File: config.mk
export PLATFORM = ihp-sg13g2
export DESIGN_NAME = sc_fifo
export DESIGN_NICKNAME = d
export VERILOG_FILES = /design/src/rtl/sc_fifo.sv
export SDC_FILE = /design/constraint.sdc
export NUM_CORES = 1
export LEC_CHECK = 0
export BUFFER_PORTS_ARGS = -buffer_cell sg13g2_buf_2
export CAP_MARGIN = 15
export CORE_ASPECT_RATIO = 1.75
export CORE_MARGIN = 30
export CORE_UTILIZATION = 45
export DETAILED_ROUTE_END_ITERATION = 8
export GPL_ROUTABILITY_DRIVEN = 0
export HOLD_SLACK_MARGIN = 0.03
export PLACE_DENSITY_LB_ADDON = 0.05
export SYNTH_ARGS = -nofsm -noshare
export SYNTH_HDL_FRONTEND = slang
export SYNTH_SLANG_ARGS = --single-unit
export TNS_END_PERCENT = 1
File: constraint.sdc
create_clock -name clk_i -period 1.05 [get_ports clk_i]
set_input_delay 0.1575 -clock clk_i [delete_from_list [all_inputs] [get_ports clk_i]]
set_output_delay 0.1575 -clock clk_i [all_outputs]
set_load 0.05 [all_outputs]
File: src/rtl/sc_fifo.sv
// sc_fifo: single-clock FIFO with registered flags, a full-range used-word
// count, almost_full/almost_empty thresholds, a synchronous clear and two
// read styles (SHOWAHEAD "OFF" registered read, "ON" head word on q_o).
// Optional build macro: SC_FIFO_ERR_FLAGS_EN adds sticky ovf_o/udf_o ports
// that record a write request while full or a read request while empty.
module sc_fifo #(
  parameter int    DWIDTH       = 8,
  parameter int    AWIDTH       = 3,
  parameter string SHOWAHEAD    = "OFF",
  parameter int    ALMOST_FULL  = 6,
  parameter int    ALMOST_EMPTY = 2
) (
  input  logic              clk_i,
  input  logic              aclr_i,
  input  logic              sclr_i,
  input  logic              wr_req_i,
  input  logic [DWIDTH-1:0] data_i,
  input  logic              rd_req_i,
  output logic [DWIDTH-1:0] q_o,
  output logic              empty_o,
  output logic              full_o,
  output logic [AWIDTH:0]   usedw_o,
  output logic              almost_full_o,
  output logic              almost_empty_o
`ifdef SC_FIFO_ERR_FLAGS_EN
  ,
  output logic              ovf_o,
  output logic              udf_o
`endif
);

  localparam int DEPTH = 1 << AWIDTH;

  // Reject configurations that would make the flags meaningless.
  if (ALMOST_FULL < 1 || ALMOST_FULL > DEPTH) begin : g_bad_af
    $error("sc_fifo: ALMOST_FULL must be in 1..2**AWIDTH");
  end
  if (ALMOST_EMPTY < 0 || ALMOST_EMPTY > DEPTH) begin : g_bad_ae
    $error("sc_fifo: ALMOST_EMPTY must be in 0..2**AWIDTH");
  end
  if (SHOWAHEAD != "ON" && SHOWAHEAD != "OFF") begin : g_bad_sa
    $error("sc_fifo: SHOWAHEAD must be \"ON\" or \"OFF\"");
  end

  logic [DWIDTH-1:0] mem [DEPTH];
  logic [AWIDTH:0]   wr_ptr, rd_ptr;
  logic [AWIDTH:0]   wr_ptr_n, rd_ptr_n;
  logic [AWIDTH:0]   usedw_n;
  logic              wr_acc, rd_acc;
  logic [AWIDTH-1:0] wr_addr, rd_addr;

  assign wr_addr = wr_ptr[AWIDTH-1:0];
  assign rd_addr = rd_ptr[AWIDTH-1:0];

  // A clear wins over any request in the same cycle, so it also blocks them here.
  assign wr_acc = wr_req_i && !full_o  && !sclr_i;
  assign rd_acc = rd_req_i && !empty_o && !sclr_i;

  // Next pointers and count; both-or-neither leaves the count unchanged.
  always_comb begin
    wr_ptr_n = wr_ptr;
    rd_ptr_n = rd_ptr;
    usedw_n  = usedw_o;
    if (wr_acc) wr_ptr_n = wr_ptr + 1'b1;
    if (rd_acc) rd_ptr_n = rd_ptr + 1'b1;
    case ({wr_acc, rd_acc})
      2'b10:   usedw_n = usedw_o + 1'b1;
      2'b01:   usedw_n = usedw_o - 1'b1;
      default: usedw_n = usedw_o;
    endcase
  end

  // Pointer, count and flag registers.
  // NOTE: sequential state uses non-blocking (<=) so every register samples
  // pre-edge values; blocking here would create order-dependent simulation.
  always_ff @(posedge clk_i or posedge aclr_i) begin
    if (aclr_i) begin
      wr_ptr  <= '0;
      rd_ptr  <= '0;
      usedw_o <= '0;
      empty_o <= 1'b1;
      full_o  <= 1'b0;
    end else if (sclr_i) begin
      wr_ptr  <= '0;
      rd_ptr  <= '0;
      usedw_o <= '0;
      empty_o <= 1'b1;
      full_o  <= 1'b0;
    end else begin
      wr_ptr  <= wr_ptr_n;
      rd_ptr  <= rd_ptr_n;
      usedw_o <= usedw_n;
      // Equal pointers mean empty; same address with opposite wrap bits means full.
      empty_o <= (wr_ptr_n == rd_ptr_n);
      full_o  <= (wr_ptr_n[AWIDTH-1:0] == rd_ptr_n[AWIDTH-1:0]) &&
                 (wr_ptr_n[AWIDTH] != rd_ptr_n[AWIDTH]);
    end
  end

  // Storage write.
  // NOTE: the array has no reset on purpose; pointers alone define which
  // words are valid, and a resettable array would become a huge flop bank.
  always_ff @(posedge clk_i) begin
    if (wr_acc) mem[wr_addr] <= data_i;
  end

  // Thresholds come straight off the registered count, no added latency.
  assign almost_full_o  = (usedw_o >= (AWIDTH+1)'(ALMOST_FULL));
  assign almost_empty_o = (usedw_o <  (AWIDTH+1)'(ALMOST_EMPTY));

  if (SHOWAHEAD == "ON") begin : g_showahead
    // Head word is presented whenever data is stored; forced to 0 while empty
    // so the output is never driven from an unwritten location.
    assign q_o = empty_o ? '0 : mem[rd_addr];
  end else begin : g_normal
    logic [DWIDTH-1:0] q_reg;

    // Registered read port: loads the word at rd_ptr on an accepted read only.
    always_ff @(posedge clk_i or posedge aclr_i) begin
      if (aclr_i)      q_reg <= '0;
      else if (sclr_i) q_reg <= '0;
      else if (rd_acc) q_reg <= mem[rd_addr];
    end

    assign q_o = q_reg;
  end

`ifdef SC_FIFO_ERR_FLAGS_EN
  // Sticky overflow/underflow flags; only a reset or clear removes them.
  always_ff @(posedge clk_i or posedge aclr_i) begin
    if (aclr_i) begin
      ovf_o <= 1'b0;
      udf_o <= 1'b0;
    end else if (sclr_i) begin
      ovf_o <= 1'b0;
      udf_o <= 1'b0;
    end else begin
      if (wr_req_i && full_o)  ovf_o <= 1'b1;
      if (rd_req_i && empty_o) udf_o <= 1'b1;
    end
  end
`endif

endmodule

==> results.json, run 1 <==
{
  "drtIter0Drc": 87,
  "synth.distinct_cells": 28,
  "via_per_inst": 5.72,
  "status": "finished with violations",
  "taps": 0,
  "setup_viol": 3,
  "coreArea_sq_um": 15800,
  "violations": "fanout limit, setup timing",
  "nets": 451,
  "crit_required_ns": 1.22,
  "grt_max_degree": 17,
  "ys_seq_area_share_pct": 58.4,
  "wl_per_cell_microns": 28.2,
  "hold_class": "input port to register",
  "cts_tree": "done",
  "area_delta_synth_final_pct": 29.1,
  "drv_cap": 0,
  "die_h_microns": 227,
  "crit_path_end_kind": "register",
  "drtPass1Iterations": 4,
  "root_buffer": "buf_8",
  "ys.flop_type": "dfrbpq_1",
  "drc": 0,
  "critPathKind": "register to register",
  "cts_sinks": 86,
  "avgSynthCellArea_sq_um": 25.4,
  "synth_area_sq_um": 7210,
  "ys.warnings.count": 1,
  "slew_headroom_pct": 91.5,
  "fmax_ghz": 0.898,
  "drtAntennaViolNets": 0,
  "fin_crit_ns": 1.11,
  "clkLatencyLatePin_ns": 0.30,
  "cts_max_level": 4,
  "power_mw": 9.22,
  "cts.reportedPaths.clkPinSlew_ns": 0.03,
  "num_rows": 44,
  "numCtsBuffers": 17,
  "cts_hold_buf": 0,
  "gr-usage-all-layers_pct": 5.05,
  "port_buffers": 28,
  "slew_viol_final": 0,
  "utilization_pct": 58.9,
  "grt_pass1_wl_microns": 19100,
  "routed-via-count": 2553,
  "p_leak_nw": 472,
  "crit_fanout": 4,
  "io_pins": 29,
  "die-area_sq_um": 35400,
  "diodes": 0,
  "power.density_nw_per_um2": 990,
  "worst_clock_skew_ns": 0.0114,
  "drv_fanout": 1,
  "wl_microns": 12600,
  "ys_ff_latch": 86,
  "antenna_found_initial": 0,
  "routedLengthmetal2_microns": 7170,
  "worst_slack_ns": -0.0637,
  "drive_gt1_share_pct": 20.4,
  "cts_buffer_depth": 2,
  "hold_viol": 0,
  "grt_pass1_vias": 2744,
  "startpoint_type": "register",
  "gr-total-overflow": 0,
  "grt_setup_unrepaired": "true",
  "dr_wl_metal3_microns": 5190,
  "tightest_slew_ns": 0.214,
  "vdd_ir_drop_max_uv": 5720,
  "arrival_ns": 1.28,
  "die-width_microns": 156,
  "dpl.hpwl_microns": 9270,
  "synthCells": 284,
  "route.metal4.wl_microns": 217,
  "finalCritPeriodShare_pct": 106,
  "floorplan.initialDensity_pct": 45.6
}
state kept, by name, indices dropped and copies added (netlist names):
name,cells
empty_o,1
full_o,1
mem,64
q_o,8
rd_ptr,4
usedw_o,4
wr_ptr,4
layer usage:
layer | share of wire, % | track usage, %
Metal2 | 57 | 13.5
Metal3 | 41 | 7.35
Metal4 | 1.7 | 0
Metal5 | 0 | 0
worst paths after layout:
| check | start | to | slack (ns) | depth (start not counted) |
|---|---|---|---|---|
| max | full_o$_DFF_PP0_ | empty_o$_DFF_PP1_ | -0.06 | 7 |
| min | sclr_i | wr_ptr[2]$_DFF_PP0_ | 0.09 | 3 |
| max reg2reg | full_o$_DFF_PP0_ | empty_o$_DFF_PP1_ | -0.06 | 7 |
| min reg2reg | mem[6][2]$_DFFE_PP_ | mem[6][2]$_DFFE_PP_ | 0.32 | 1 |
| max in group asynchronous | aclr_i | rd_ptr[2]$_DFF_PP0_ | 0.59 | 3 |
| min in group asynchronous | aclr_i | q_o[0]$_DFFE_PP0P_ | 0.25 | 2 |
cells in the mapped netlist (3+ instances only):
library cell	instances	area (sq um)
dfrbpq_1	86	4210
nor4_2	3	65.3
mux2_1	64	1160
nand2b_1	10	90.7
nor2b_1	3	27.2
nand2_1	4	29.0
xnor2_1	11	160
buf_1	6	43.5
nor3_1	4	36.3
xor2_1	6	87.1
nor2_2	3	32.7
inv_1	6	32.7
buf_8	3	70.8
mux4_1	16	610
or2_1	3	27.2
o21ai_1	17	154
nand3_1	3	27.2
nor3_2	3	49.0
a21oi_1	9	81.6
nor2_1	12	87.1
buf_2	3	27.2
repair_timing:
action	CTS	global route
endpoints found under the setup margin	12	45
setup buffers	5	0
resized for setup	11	8
pin swaps	9	1
cell usage in the layout, fill, tap and decap left out:
master    synthesis  routed
nor3_1            4       2
buf_2             3      35
mux4_1           16      16
nor2b_1           3       3
a21o_1            1       1
nand3_1           3       3
nor4_2            3       4
o21ai_1          17      17
xnor2_1          11      11
nand2_2           0       1
buf_16            0      16
a21oi_2           1       1
buf_4             0       4
buf_1             6      31
xor2_1            6       6
nand2b_1         10       9
nor3_2            3       5
mux2_1           64      64
or2_1             3       3
buf_8             3      15
dfrbpq_2          0       4
nand2b_2          0       1
nand4_1           2       2
tiehi             1      64
nand2_1           4       3
nor2_1           12      10
and2_1            1       1
and3_1            2       2
nor2_2            3       5
dfrbpq_1         86      82
inv_1             6      16
a21oi_1           9       9
report_power, final:
group / total [mW] / switching, mW / internal, mW
Sequential: 5.01 / 0.123 / 4.89
Clock: 3.34 / 1.03 / 2.31
Combinational: 0.874 / 0.411 / 0.463
Total: 9.22 / 1.56 / 7.66
cell families (layout without fill, tap and decap cells):
group / after synthesis / after routing / synth area share, %
compound gates: 28 / 28 / 3.65
xor+xnor: 17 / 17 / 3.42
buf+inv: 18 / 117 / 2.41
flops: 86 / 86 / 58.4
mux: 80 / 80 / 24.5
other cells: 1 / 64 / 0.101
simple gates: 54 / 54 / 7.47
worst max-delay path, cell delays in order, from the launching register on:
cell and delay (ns):
dfrbpq_2 0.20, nor2_2 0.07, nand4_1 0.12, buf_1 0.10, or2_1 0.13, xor2_1 0.12
xnor2_1 0.17, a21oi_2 0.09
area by class of cell:
| cell class | instances | area, sq um |
|---|---|---|
| tie | 64 | 464 |
| inverter | 6 | 32.7 |
| fill | 793 | 6490 |
| timing repair buffer | 84 | 931 |
| sequential | 86 | 4220 |
| multi-input combinational | 179 | 2860 |
| clock buffer | 17 | 749 |
| clock inverter | 10 | 54.4 |
stage by stage:
stage / hold WS, ns / instance area (sq um) / setup TNS (ns) / cells / setup WS [ns]
5_1_grt: 0.0797 / 9310 / -1.09 / 446 / -0.147
2_1_floorplan: 0.287 / 7670 / -3.39 / 347 / -0.139
3_5_place_dp: 0.310 / 8370 / -1.17 / 414 / -0.133
4_1_cts: 0.0767 / 9250 / -0.0788 / 446 / -0.0472
6_report: 0.0887 / 9310 / -0.120 / 446 / -0.0637
3_3_place_gp: 0.308 / 8370 / -1.23 / 414 / -0.109
No activity file was read; power rests on OpenSTA's default activity.
==> inputs of run 2 (changes only) <==
- ABC_CLOCK_PERIOD_IN_PS: not set -> 1050
- RECOVER_POWER: not set -> 25
==> run 2 against run 1 <==
The run still ends with fanout limit, setup timing unresolved. Sequential power hardly changed. Register-to-register slack hardly changed. Non-clock buffer count stayed put. Worst hold slack worse by 0.0016 ns. Via count is 0.82% higher. Setup slack better by 0.0010 ns. Die area stayed put. Clock power hardly changed. Clock skew is 0.00078 ns higher. Critical path type unchanged.
==> results.json, run 2 (synthesis results as in run 1) <==
{
  "status": "finished with violations",
  "violations": "fanout limit, setup timing",
  "cts_tree": "done",
  "grt_setup_unrepaired": "true",
  "crit_start": "full_o$_DFF_PP0_",
  "antenna_found_initial": 0,
  "gr-total-overflow": 0,
  "top_register": "mem",
  "r2r_setup_slack_ns": -0.06,
  "arrival_ns": 1.28,
  "critPathKind": "register to register",
  "die-width_microns": 156,
  "n_fill_cell": 794,
  "cts_max_level": 4,
  "coreArea_sq_um": 15800,
  "drc": 0,
  "nets": 451,
  "holdPathEnd": "wr_ptr[2]$_DFF_PP0_",
  "crit_fanout": 4,
  "root_buffer": "buf_8",
  "cts_hold_buf": 0,
  "grt_pass1_wl_microns": 19100,
  "fmax_ghz": 0.899,
  "startpoint_type": "register",
  "drtAntennaViolNets": 0,
  "reg2reg_depth": 7,
  "p_leak_nw": 472,
  "dr_wl_metal3_microns": 5180,
  "tightest_slew_ns": 0.215,
  "grt_pass1_vias": 2744,
  "drv_cap": 0,
  "drtIter0Drc": 86,
  "vdd_ir_drop_max_uv": 6460,
  "slew_viol_final": 0,
  "largest_register_ffs": 64,
  "power_mw": 9.22,
  "route.metal4.wl_microns": 267,
  "crit_required_ns": 1.22,
  "drv_fanout": 1,
  "cts_sinks": 86,
  "grt_max_degree": 17,
  "whs_path_depth": 3,
  "floorplan.initialDensity_pct": 45.6,
  "fin_crit_ns": 1.11,
  "io_pins": 29,
  "hold_viol": 0,
  "wl_microns": 12600,
  "die_h_microns": 227,
  "port_buffers": 28,
  "setup_viol": 2,
  "numCtsBuffers": 17,
  "routed-via-count": 2574,
  "clkLatencyLatePin_ns": 0.30,
  "via_per_inst": 5.77,
  "area_delta_synth_final_pct": 29.0,
  "taps": 0,
  "die-area_sq_um": 35400,
  "drtPass1Iterations": 4,
  "worst_clock_skew_ns": 0.0122,
  "final_cell_mix": "dfrbpq_1 (82), mux2_1 (64), tiehi (64)",
  "cts.reportedPaths.clkPinSlew_ns": 0.03,
  "crit_path_end_kind": "register",
  "num_rows": 44,
  "utilization_pct": 58.9,
  "cts_buffer_depth": 2,
  "drive_gt1_share_pct": 19.7,
  "hold_class": "input port to register",
  "diodes": 0,
  "dpl.hpwl_microns": 9270,
  "r2r_end": "empty_o$_DFF_PP1_",
  "layout_commonest_cell": "dfrbpq_1",
  "r2r-start": "full_o$_DFF_PP0_",
  "slew_headroom_pct": 91.4,
  "gr-usage-all-layers_pct": 5.05,
  "wl_per_cell_microns": 28.1,
  "routedLengthmetal2_microns": 7100,
  "worst_slack_ns": -0.0627,
  "min-delay-start": "sclr_i",
  "finalCritPeriodShare_pct": 106,
  "power.density_nw_per_um2": 991
}
## run 2: changes by cell type in the layout (fill, tap and decap cells not counted)
cell / previous run / this run
buf_1: 31 / 34
buf_2: 35 / 32
## run 2: layer usage
metal   up-vias  GRT usage, %  share of wire (%)
Metal3       27          7.35                 41
Metal5        -             0                  0
Metal1     1371             -                  -
Metal2     1176          13.5                 57
Metal4        0             0                2.1
## run 2: worst max-delay path by stage
stage / depth (start not counted) / end
2_1_floorplan: 7 / empty_o$_DFF_PP1_
4_1_cts: 7 / full_o$_DFF_PP0_
3_5_place_dp: 7 / full_o$_DFF_PP0_
6_report: 7 / empty_o$_DFF_PP1_
5_1_grt: 7 / full_o$_DFF_PP0_
3_3_place_gp: 7 / empty_o$_DFF_PP1_
## run 2: final cells by class
| class | instances | area (sq um) | area share [%] |
|---|---|---|---|
| repair buffers | 84 | 925 | 9.94 |
| flip-flops and latches | 86 | 4220 | 45.3 |
| multi-input cells | 179 | 2860 | 30.7 |
| clock inverters | 10 | 54.4 | 0.585 |
| tie cells | 64 | 464 | 4.99 |
| clock buffers | 17 | 749 | 8.05 |
| inverters | 6 | 32.7 | 0.351 |
## run 2: critical path: stages (launching register included)
cell and delay [ns]:
dfrbpq_2 0.20, nor2_2 0.07, nand4_1 0.12, buf_1 0.10, or2_1 0.13, xor2_1 0.12
xnor2_1 0.17, a21oi_2 0.09
## run 2: power breakdown
| group | internal, mW | switching, mW |
|---|---|---|
| sequential | 4.89 | 0.123 |
| clock | 2.31 | 1.03 |
| combinational | 0.462 | 0.411 |
| total | 7.66 | 1.57 |
## run 2: through the flow
step	worst slack, ns	area [sq um]	TNS (ns)	std cells	hold WS (ns)
final	-0.0627	9310	-0.113	446	0.0871
after global routing	-0.147	9310	-1.09	446	0.0797
after CTS	-0.0472	9250	-0.0788	446	0.0767
after detailed placement	-0.133	8370	-1.17	414	0.310
after global placement	-0.109	8370	-1.23	414	0.308
after floorplan	-0.139	7670	-3.39	347	0.287
## run 2: repair_timing
action	4_1_cts	5_1_grt
pin swaps	9	1
resized for setup	11	8
endpoints found under the hold margin	0	0
setup buffers	5	0
endpoints found under the setup margin	12	45
==> inputs of run 3 (changes only) <==
--- a/constraint.sdc
+++ b/constraint.sdc
@@ -3,2 +3,2 @@
 set_output_delay 0.1575 -clock clk_i [all_outputs]
-set_load 0.05 [all_outputs]
+set_load 0.01 [all_outputs]
==> run 3 against run 2 <==
The run still ends with fanout limit, setup timing unresolved. Sequential cell count stayed put. Wire length grew 0.80%. Non-clock buffer count up 5. Sequential share of layout area shrank 0.26 points. Clock-buffer cell count is the same. Core utilization grew 0.26 points. Highest routed layer is now Metal5. Critical endpoint is now full_o$_DFF_PP0_. Via count down 1.1%. Sequential power about the same. Setup slack better by 0.048 ns.
==> results.json, run 3 (synthesis results as in run 1) <==
{
  "status": "finished with violations",
  "violations": "fanout limit, setup timing",
  "n_fill_cell": 804,
  "slew_viol_final": 0,
  "cts_hold_buf": 0,
  "grt_pass1_wl_microns": 19300,
  "numCtsBuffers": 17,
  "drc": 0,
  "nets": 456,
  "utilization_pct": 59.1,
  "area_delta_synth_final_pct": 29.6,
  "r2r_setup_slack_ns": -0.02,
  "die_h_microns": 227,
  "diodes": 0,
  "wl_microns": 12700,
  "grt_setup_unrepaired": "true",
  "top_layer": "Metal5",
  "drv_cap": 0,
  "drive_gt1_share_pct": 18.8,
  "setup_viol": 2,
  "slew_headroom_pct": 90.3,
  "clkLatencyLatePin_ns": 0.30,
  "grt_max_degree": 17,
  "worst_slack_ns": -0.0150,
  "via_per_inst": 5.65,
  "seqCellArea_sq_um": 4210,
  "p_leak_nw": 470,
  "final_cells": 451,
  "io_pins": 29,
  "drtPass1Iterations": 4,
  "multiInputGateArea_sq_um": 2860,
  "cts_tree": "done",
  "num_rows": 44,
  "top_register": "mem",
  "wl_per_cell_microns": 28.0,
  "arrival_ns": 1.23,
  "cts_max_level": 4,
  "dr_wl_metal3_microns": 5310,
  "hold_class": "input port to register",
  "drtAntennaViolNets": 0,
  "die-width_microns": 156,
  "gr-total-overflow": 0,
  "crit_required_ns": 1.22,
  "place_inst": 417,
  "die-area_sq_um": 35400,
  "crit_path_end_kind": "register",
  "coreArea_sq_um": 15800,
  "power.density_nw_per_um2": 973,
  "grt_pass1_vias": 2721,
  "drtIter0Drc": 90,
  "fin_crit_ns": 1.07,
  "port_buffers": 28,
  "fmax_ghz": 0.939,
  "worst_clock_skew_ns": 0.00651,
  "gr-usage-all-layers_pct": 5.14,
  "layout_commonest_cell": "dfrbpq_1",
  "floorplan.initialDensity_pct": 45.6,
  "hold_viol": 0,
  "route.metal4.wl_microns": 150,
  "crit_fanout": 2,
  "finalCritPeriodShare_pct": 101,
  "taps": 0,
  "drv_fanout": 1,
  "antenna_found_initial": 0,
  "cts.reportedPaths.clkPinSlew_ns": 0.03,
  "cts_sinks": 86,
  "tightest_slew_ns": 0.243,
  "critPathKind": "register to register",
  "dpl.hpwl_microns": 9280,
  "routed-via-count": 2546,
  "startpoint_type": "register",
  "routedLengthmetal2_microns": 7170,
  "cts_buffer_depth": 2,
  "final_cell_mix": "dfrbpq_1 (85), mux2_1 (64), tiehi (64)",
  "largest_register_ffs": 64,
  "vdd_ir_drop_max_uv": 5210,
  "root_buffer": "buf_8"
}
-- run 3: changes by cell type in the layout (fill, tap and decap cells not counted) --
cell,before,now
buf_1,34,38
buf_16,16,17
buf_2,32,33
buf_4,4,5
buf_8,15,13
dfrbpq_1,82,85
dfrbpq_2,4,1
nand2_1,3,2
nand2_2,1,2
nor2_1,10,12
nor2_2,5,3
-- run 3: worst paths after layout --
kind / startpoint / endpoint / cells past startpoint
setup / recovery: empty_o$_DFF_PP1_ / full_o$_DFF_PP0_ / 6
hold / removal: data_i[5] / mem[7][5]$_DFFE_PP_ / 2
setup reg to reg: empty_o$_DFF_PP1_ / full_o$_DFF_PP0_ / 6
hold reg to reg: mem[3][5]$_DFFE_PP_ / mem[3][5]$_DFFE_PP_ / 1
max in group asynchronous: aclr_i / rd_ptr[2]$_DFF_PP0_ / 3
min in group asynchronous: aclr_i / rd_ptr[3]$_DFF_PP0_ / 2
-- run 3: per-stage QoR --
| step | instance area (sq um) | setup WS (ns) | power [mW] | setup TNS, ns | hold WS (ns) |
|---|---|---|---|---|---|
| 2_1_floorplan | 7670 | -0.0843 | 5.51 | -1.51 | 0.287 |
| 3_3_place_gp | 8440 | -0.111 | 5.77 | -2.15 | 0.308 |
| 3_5_place_dp | 8440 | -0.119 | 5.78 | -1.83 | 0.309 |
| 4_1_cts | 9320 | -0.0374 | 9.15 | -0.0559 | 0.0904 |
| 5_1_grt | 9350 | -0.129 | 9.36 | -1.27 | 0.100 |
| 6_report | 9350 | -0.0150 | 9.10 | -0.0187 | 0.116 |
-- run 3: routing by layer --
metal,vias to the layer above,global-route usage [%]
Metal1,1376,-
Metal2,1138,13.5
Metal3,27,7.66
Metal4,5,0
Metal5,-,0
-- run 3: area by class of cell --
type	count	area share, %
tie	64	4.97
clock inverter	10	0.582
sequential	86	45.1
multi-input combinational	179	30.6
inverter	6	0.349
timing repair buffer	89	10.4
clock buffer	17	8.01
-- run 3: worst max-delay path, cell delays in order, from the launching register on --
cell and delay [ns]:
dfrbpq_1 0.19, nand2_2 0.07, nor2_1 0.12, nand4_1 0.16, xor2_1 0.14, xnor2_1 0.16
nor3_2 0.11
-- run 3: where the power goes --
| part | total (mW) | switching [mW] | internal [mW] |
|---|---|---|---|
| clock | 3.35 | 1.04 | 2.31 |
| combinational | 0.738 | 0.305 | 0.433 |
| sequential | 5.01 | 0.126 | 4.89 |
| total | 9.10 | 1.47 | 7.63 |
-- run 3: what timing repair did --
item | CTS | global route
resized for setup | 5 | 8
setup buffers | 7 | 0
endpoints found under the setup margin | 26 | 56
pin swaps | 8 | 5
